<file path="src/rtl/branch_resolver.sv">
// MEM-stage branch resolution: in-order prediction queue, mispredict/redirect/flush, predictor training.
// Optional BRANCH_STATS_EN builds saturating branch and mispredict counters.
module branch_resolver #(
    parameter int unsigned DEPTH        = 4,
    parameter int unsigned FLUSH_CYCLES = 2
) (
    input  logic        clk,
    input  logic        rst_n,
    input  logic        branch_decode_sig,
    input  logic        prediction,
    input  logic [31:0] branch_addr,
    input  logic [31:0] pc_decode,
    input  logic        stall,
    input  logic        branch_mem_sig,
    input  logic        actual_branch_decision,
    input  logic [31:0] actual_target,
    output logic        mispredict,
    output logic [31:0] redirect_pc,
    output logic        flush,
    output logic        update_valid,
    output logic        update_taken,
    output logic        q_full,
    output logic        q_empty,
    output logic        overflow_err,
    output logic        underflow_err,
    output logic [31:0] branch_count,
    output logic [31:0] mispredict_count
);

    localparam int unsigned PW = $clog2(DEPTH);
    localparam int unsigned CW = PW + 1;

    typedef enum logic [0:0] {StIdle, StFlush} state_e;

    state_e        state_q, state_d;
    logic [31:0]   flush_cnt_q, flush_cnt_d;

    logic          pred_mem [DEPTH];
    logic [31:0]   tgt_mem  [DEPTH];
    logic [31:0]   fall_mem [DEPTH];

    logic [PW-1:0] wr_ptr_q, wr_ptr_d, rd_ptr_q, rd_ptr_d;
    logic [CW-1:0] count_q, count_d;

    logic          mispredict_q, update_valid_q, update_taken_q;
    logic [31:0]   redirect_q, redirect_d;
    logic          q_full_q, q_empty_q;
    logic          overflow_q, underflow_q;

    logic          idle, push_req, pop_req, empty_now, full_now, push_ok, pop_ok, mis;
    logic          head_pred;
    logic [31:0]   head_tgt, head_fall;

    always_comb begin
        idle      = (state_q == StIdle);
        push_req  = branch_decode_sig & ~stall & idle;
        pop_req   = branch_mem_sig & idle;
        empty_now = (count_q == '0);
        full_now  = (count_q == CW'(DEPTH));
        pop_ok    = pop_req & ~empty_now;
        // A full queue still accepts a push when the same edge frees a slot.
        push_ok   = push_req & (~full_now | pop_ok);
        head_pred = pred_mem[rd_ptr_q];
        head_tgt  = tgt_mem[rd_ptr_q];
        head_fall = fall_mem[rd_ptr_q];
        mis       = pop_ok & ((actual_branch_decision != head_pred) |
                              (actual_branch_decision & head_pred & (actual_target != head_tgt)));
    end

    always_comb begin
        wr_ptr_d   = wr_ptr_q;
        rd_ptr_d   = rd_ptr_q;
        count_d    = count_q;
        redirect_d = redirect_q;
        if (mis) begin
            // Everything younger than a mispredicted branch is wrong-path, including a same-cycle push.
            wr_ptr_d   = '0;
            rd_ptr_d   = '0;
            count_d    = '0;
            redirect_d = actual_branch_decision ? actual_target : head_fall;
        end else begin
            if (push_ok) wr_ptr_d = wr_ptr_q + 1'b1;
            if (pop_ok)  rd_ptr_d = rd_ptr_q + 1'b1;
            count_d = count_q + CW'(push_ok) - CW'(pop_ok);
        end
    end

    always_comb begin
        state_d     = state_q;
        flush_cnt_d = flush_cnt_q;
        unique case (state_q)
            StIdle: begin
                if (mis) begin
                    state_d     = StFlush;
                    flush_cnt_d = 32'(FLUSH_CYCLES);
                end
            end
            StFlush: begin
                if (flush_cnt_q <= 32'd1) begin
                    state_d     = StIdle;
                    flush_cnt_d = '0;
                end else begin
                    flush_cnt_d = flush_cnt_q - 32'd1;
                end
            end
            default: state_d = StIdle;
        endcase
    end

    always_ff @(posedge clk) begin
        if (push_ok) begin
            pred_mem[wr_ptr_q] <= prediction;
            tgt_mem[wr_ptr_q]  <= branch_addr;
            fall_mem[wr_ptr_q] <= pc_decode + 32'd4;
        end
    end

    always_ff @(posedge clk or negedge rst_n) begin
        if (!rst_n) begin
            state_q        <= StIdle;
            flush_cnt_q    <= '0;
            wr_ptr_q       <= '0;
            rd_ptr_q       <= '0;
            count_q        <= '0;
            mispredict_q   <= 1'b0;
            update_valid_q <= 1'b0;
            update_taken_q <= 1'b0;
            redirect_q     <= '0;
            q_full_q       <= 1'b0;
            q_empty_q      <= 1'b1;
            overflow_q     <= 1'b0;
            underflow_q    <= 1'b0;
        end else begin
            state_q        <= state_d;
            flush_cnt_q    <= flush_cnt_d;
            wr_ptr_q       <= wr_ptr_d;
            rd_ptr_q       <= rd_ptr_d;
            count_q        <= count_d;
            mispredict_q   <= mis;
            update_valid_q <= pop_ok;
            update_taken_q <= pop_ok & actual_branch_decision;
            redirect_q     <= redirect_d;
            q_full_q       <= (count_d == CW'(DEPTH));
            q_empty_q      <= (count_d == '0);
            overflow_q     <= overflow_q | (push_req & full_now & ~pop_ok);
            underflow_q    <= underflow_q | (pop_req & empty_now);
        end
    end

    assign mispredict    = mispredict_q;
    assign redirect_pc   = redirect_q;
    assign flush         = (state_q == StFlush);
    assign update_valid  = update_valid_q;
    assign update_taken  = update_taken_q;
    assign q_full        = q_full_q;
    assign q_empty       = q_empty_q;
    assign overflow_err  = overflow_q;
    assign underflow_err = underflow_q;

`ifdef BRANCH_STATS_EN
    logic [31:0] branch_cnt_q, mis_cnt_q;

    always_ff @(posedge clk or negedge rst_n) begin
        if (!rst_n) begin
            branch_cnt_q <= '0;
            mis_cnt_q    <= '0;
        end else begin
            if (pop_ok && branch_cnt_q != '1) branch_cnt_q <= branch_cnt_q + 32'd1;
            if (mis && mis_cnt_q != '1)       mis_cnt_q    <= mis_cnt_q + 32'd1;
        end
    end

    assign branch_count     = branch_cnt_q;
    assign mispredict_count = mis_cnt_q;
`else
    assign branch_count     = '0;
    assign mispredict_count = '0;
`endif

endmodule
</file>
<file path="config.mk">
export PLATFORM = ihp-sg13g2
export DESIGN_NAME = branch_resolver
export DESIGN_NICKNAME = d
export VERILOG_FILES = /design/src/rtl/branch_resolver.sv
export SDC_FILE = /design/constraint.sdc
export NUM_CORES = 1
export LEC_CHECK = 0
export ABC_AREA = 1
export BUFFER_PORTS_ARGS = -buffer_cell sg13g2_buf_1
export CAP_MARGIN = 20
export CORE_UTILIZATION = 25
export DETAILED_ROUTE_END_ITERATION = 8
export HOLD_SLACK_MARGIN = 0.12
export RECOVER_POWER = 25
export SETUP_SLACK_MARGIN = 0.02
export SYNTH_ARGS = -nofsm -noshare
export SYNTH_HDL_FRONTEND = slang
export SYNTH_SLANG_ARGS = --single-unit
</file>
<file path="constraint.sdc">
create_clock -name clk -period 3 [get_ports clk]
set_clock_uncertainty 0.2 [all_clocks]
set_input_delay 0.6 -clock clk [delete_from_list [all_inputs] [get_ports clk]]
set_output_delay 0.6 -clock clk [all_outputs]
set_load 0.005 [all_outputs]
</file>
After elaboration in Yosys (flattened, before gate mapping)
Memory sizes are Yosys's and may differ from the RTL's.
Index checks and enable logic that the tools add are counted.
{ "totals": {"memories": 3, "ram_bits": 260, "word_cells": 67, "in_bits": 103, "reg_bits": 79, "output_inout_bits": 104} }
{ "op_classes": {"addsub": 6, "n_mux": 14, "n_eq_ne": 5, "n_lt_le_gt_ge": 1, "bitwise": 21, "reduce_logical": 4} }
{ "mem_list": {"columns": ["name", "words", "width", "rd", "rd_clocked_by_memory_dff", "wr", "line_no", "source"], "rows": [
  ["fall_mem", 4, 32, 1, 0, 1, "40", "logic [31:0] fall_mem [DEPTH];"],
  ["tgt_mem", 4, 32, 1, 0, 1, "39", "logic [31:0] tgt_mem [DEPTH];"],
  ["pred_mem", 4, 1, 1, 0, 1, "38", "logic pred_mem [DEPTH];"]
]} }
{ "ops": {"columns": ["op", "count"], "rows": [
  ["32-bit two-way mux", 3],
  ["32-bit one-hot mux with 2 select lines", 1],
  ["32-bit by 3-bit adder with 32-bit output, second input constant", 1],
  ["32-bit by 1-bit less-or-equal comparator with 1-bit output, second input constant", 1],
  ["32-bit != test", 1],
  ["32-bit by 1-bit subtractor with 32-bit output, second input constant", 1],
  ["1-bit AND", 12],
  ["2-bit two-way mux", 4],
  ["3-bit equality test, second input constant", 2],
  ["3-bit zero test", 2],
  ["1-bit NOT", 5],
  ["2-bit by 1-bit adder with 2-bit output, second input constant", 2],
  ["1-bit two-way mux", 4],
  ["1-bit OR", 4],
  ["2-bit nonzero test", 2],
  ["3-bit by 1-bit adder with 3-bit output", 1],
  ["3-bit two-way mux", 1],
  ["3-bit by 1-bit subtractor with 3-bit output", 1],
  ["2-bit by 1-bit != test with 1-bit output, second input constant", 1],
  ["1-bit one-hot mux with 2 select lines", 1],
  ["1-bit != test", 1]
]} }

Logic depth before layout (Yosys ltp)
{ "logic_depth": {"depth_word": 9, "ltp_mapped": 20, "mapped_depth_nobuf": 20} }

Least setup slack after synthesis
No wires, ideal clock.
{ "synth_timing": {"path_kind": "in2reg", "start": "in pc_decode[2]", "end": "mem fall_mem[0][30]", "arrival_time_ns": 2.208, "cell_stages": 13, "setup_ns": 0.128, "slack_ns": 0.464, "t_required_ns": 2.672, "path_buffers": 2, "path_cell_list": "buf_8 > nand2_2 > nor3_2 > nand4_1 > buf_4 > nor3_2 > nand4_1 > nor3_2 > nand4_1 > nor3_2 > nand2_1 > xor2_1 > a21oi_1"} }
{ "synth_via": {"elab_chain_len": 1} }
{ "synth_rtl": {"columns": ["element", "line_no", "source"], "rows": [
  ["from (decl)", "12", "input logic [31:0] pc_decode,"],
  ["32-bit by 3-bit adder with 32-bit output", "114", "fall_mem[wr_ptr_q] <= pc_decode + 32'd4;"],
  ["to (decl)", "40", null]
]} }
Every way passes these cells.

Worst setup path in the final report
{ "layout_timing": {"start": "in pc_decode[2]", "end": "mem fall_mem[1][30]"} }
Same word-level chain as after synthesis.

==> flow_metrics.py <==
metrics = {
    "outcome": {
        "status": "completed",
    },
    "global_routing": {
        "overflow": 0,
        "metal3_usage": 0.107,
        "grt_pass1_wl_mm": 109,
        "grtUsageTotal": 0.0636,
        "grt_max_degree": 9,
        "grt_pass1_vias": 15352,
        "antenna_found_initial": 2,
        "top_usage_layer": "Metal2",
        "use_metal4": 0,
        "gr-usage-metal2": 0.151,
    },
    "placed_design": {
        "place_ws_ps": -160,
        "gp_congestion": 0.526,
        "port_buffers": 142,
        "postPlaceCellArea_um2": 34100,
        "dp_hpwl_mm": 55.9,
    },
    "cts": {
        "clk_latency_ps": 280,
        "clkSlewWorstSetupHoldPaths_ps": 20,
        "clock_sinks": 339,
        "htreeDepth": 3,
        "cts_tree": "built",
        "cts.path.max_buffers": 3,
        "root_buffer": "buf_16",
        "cts_buffers": 52,
    },
    "sta": {
        "finalCritPeriodShare": 0.917,
        "max-slew-margin-rel": 0.880,
        "period_needed_ps": 2750,
        "worstMarginPinSlew_ps": 301,
        "drv_slew": 0,
        "rsz0062_at_grt": "false",
        "drv_fanout": 0,
        "fin_ws_ps": 248,
        "fmax_mhz": 363,
        "setup_violations": 0,
        "hold_violations": 0,
    },
    "detailed_routing": {
        "wl_per_cell_um": 26.5,
        "wl_mm": 73.0,
        "antenna_left": 0,
        "vias_per_cell": 5.34,
        "drt-pass1-iter-count": 5,
        "drc_errors": 0,
        "dr.first_iter.drc_count": 634,
        "vias": 14720,
    },
    "final_layout": {
        "final_common_cell": "dfrbpq_1",
        "multiInputGateArea_um2": 11200,
        "fin_nets": 2857,
        "utilization": 0.338,
        "areaGrowthSynthToFinish_pct": 33.3,
        "antenna_cells": 0,
        "fin_area_um2": 40500,
        "n_fill_cell": 7757,
        "seq_area_um2": 16600,
        "layout-drive-gt1-share": 0.0395,
        "layout_common_cells": "dfrbpq_1, buf_1, o21ai_1",
    },
    "synthesis": {
        "synthCells": 1973,
        "syn-cell-area_um2": 30400,
        "synth_warnings": 1,
        "synth_seq_area_share": 0.546,
        "synth_ff_type": "dfrbpq_1",
        "syn_avg_cell_area_um2": 15.4,
        "synthDistinctLibCells": 32,
        "yosys_register_bits": 339,
    },
    "worst_setup_path": {
        "worstPathMaxFanout": 6,
        "cpMostUsedCell": "nor3_2",
        "critical_path_buf_inv_count": 4,
        "criticalPathCategory": "input pin to flop",
        "critPathLaunchType": "input pin",
        "required_ps": 2950,
        "crit_path_end_kind": "flop",
        "crit_chain": "buf_1, nand2_2, nor3_2, nand4_1, buf_2, nor3_2, nand4_1, buf_2, nor3_2, nand4_1, buf_2, nor3_2, nand2_1, xor2_1, a21oi_1",
        "cp_data_arrival_time_ps": 2700,
        "cp_top_family": "simple AND/OR/NAND/NOR gates",
        "slowest_stage": "nor3_2",
        "cpPeakStageDelay_ps": 230,
    },
    "worst_hold_path": {
        "hold_path_class": "flop to flop",
    },
    "job": {
        "maxCapViolations": 0,
    },
    "floorplan": {
        "dieArea_um2": 147000,
        "core_region_area_um2": 120000,
        "die_h_um": 384,
        "nWellTaps": 0,
        "num_io_pins": 207,
        "fp.dieW_um": 384,
        "start_util": 0.254,
        "rows": 91,
    },
    "power_and_ir_drop": {
        "p_total_mw": 10.8,
        "peakVddDrop_mv": 11.6,
        "p_leak_nw": 5200,
        "p_per_area_nw_per_um2": 265,
    },
}
==> worst min-delay path, delay by kind of cell (launching register included) <==
kind / cells / cell delay (ps)
flops: 1 / 160
compound gates: 1 / 70
buf+inv: 1 / 40
==> power by group <==
group          internal, mW  switching, mW
sequential             6.09         0.0186
combinational         0.172          0.250
clock                  2.81           1.41
==> routing by layer <==
layer | vias to the layer above | wire length (um)
Metal1 | 7935 | -
Metal2 | 6573 | 38300
Metal3 | 206 | 33400
Metal4 | 6 | 1090
Metal5 | - | 191
==> registers in the layout, indices dropped and copies added, names as in the netlist <==
name / count
update_taken: 1
underflow_err: 1
mispredict: 1
update_valid: 1
rd_ptr_q: 2
flush_cnt_q: 32
pred_mem: 4
wr_ptr_q: 2
overflow_err: 1
q_empty: 1
fall_mem: 128
flush: 1
tgt_mem: 128
count_q: 3
q_full: 1
redirect_pc: 32
==> per-stage QoR <==
stage | hold slack (ps) | cells | setup TNS (ps)
2_1_floorplan | 49.0 | 2295 | 0
3_3_place_gp | 62.2 | 2466 | -590
3_5_place_dp | 73.7 | 2466 | -1700
4_1_cts | 120 | 2754 | 0
5_1_grt | 128 | 2758 | 0
6_report | 110 | 2758 | 0
==> layout make-up <==
type | instances | share of cell area
Tie cell | 324 | 0.0580
Inverter | 220 | 0.0298
Clock buffer | 58 | 0.0649
Multi-Input combinational cell | 1229 | 0.276
Sequential cell | 339 | 0.410
Timing Repair Buffer | 588 | 0.162
==> path summary, 6_finish.rpt <==
kind                       slack, ps  cells after the start              end      startpoint
setup / recovery                 250                     15  fall_mem[1][30]    pc_decode[2]
hold / removal                   110                      2   tgt_mem[0][29]  tgt_mem[0][29]
setup reg to reg                 350                     16  flush_cnt_q[20]     rd_ptr_q[1]
hold reg to reg                  110                      2   tgt_mem[0][29]  tgt_mem[0][29]
max in group asynchronous       1510                      3   redirect_pc[0]           rst_n
min in group asynchronous        420                      1       mispredict           rst_n
==> cells in the mapped netlist, types with 2 or more instances <==
master,number,area share
mux2_1,26,0.016
nand2b_1,22,0.0066
nand2_1,250,0.060
nand3_1,45,0.013
nor3_2,6,0.0032
a21o_1,38,0.016
buf_4,3,0.0014
dfrbpq_1,339,0.55
and2_1,4,0.0012
nor3_1,14,0.0042
a22oi_1,12,0.0043
xor2_1,19,0.0091
nor2b_1,4,0.0012
nand4_1,15,0.0054
inv_1,217,0.039
buf_1,161,0.038
o21ai_1,308,0.092
buf_2,18,0.0054
nor2_2,3,0.0011
inv_2,2,0.00048
nand2_2,4,0.0014
nor4_1,3,0.0011
a21oi_1,274,0.082
nor2_1,148,0.035
xnor2_1,31,0.015
==> cells by family after synthesis <==
| family | Yosys count | share of synthesized area |
|---|---|---|
| AO/OA/AOI/OAI | 632 | 0.194 |
| AND/OR/NAND/NOR | 521 | 0.135 |
| buffers and inverters | 403 | 0.0857 |
| flip-flops | 339 | 0.546 |
| XOR/XNOR | 50 | 0.0239 |
| multiplexers | 26 | 0.0155 |
| other | 2 | 0.000477 |
==> timing repair <==
action                                 CTS  global route
endpoints found under the hold margin  230             0
setup endpoints to repair                0            38
setup buffers                            0             4
gates resized for setup                  0             2
hold buffers                           230             0
Power figures use the tool's default switching activity.
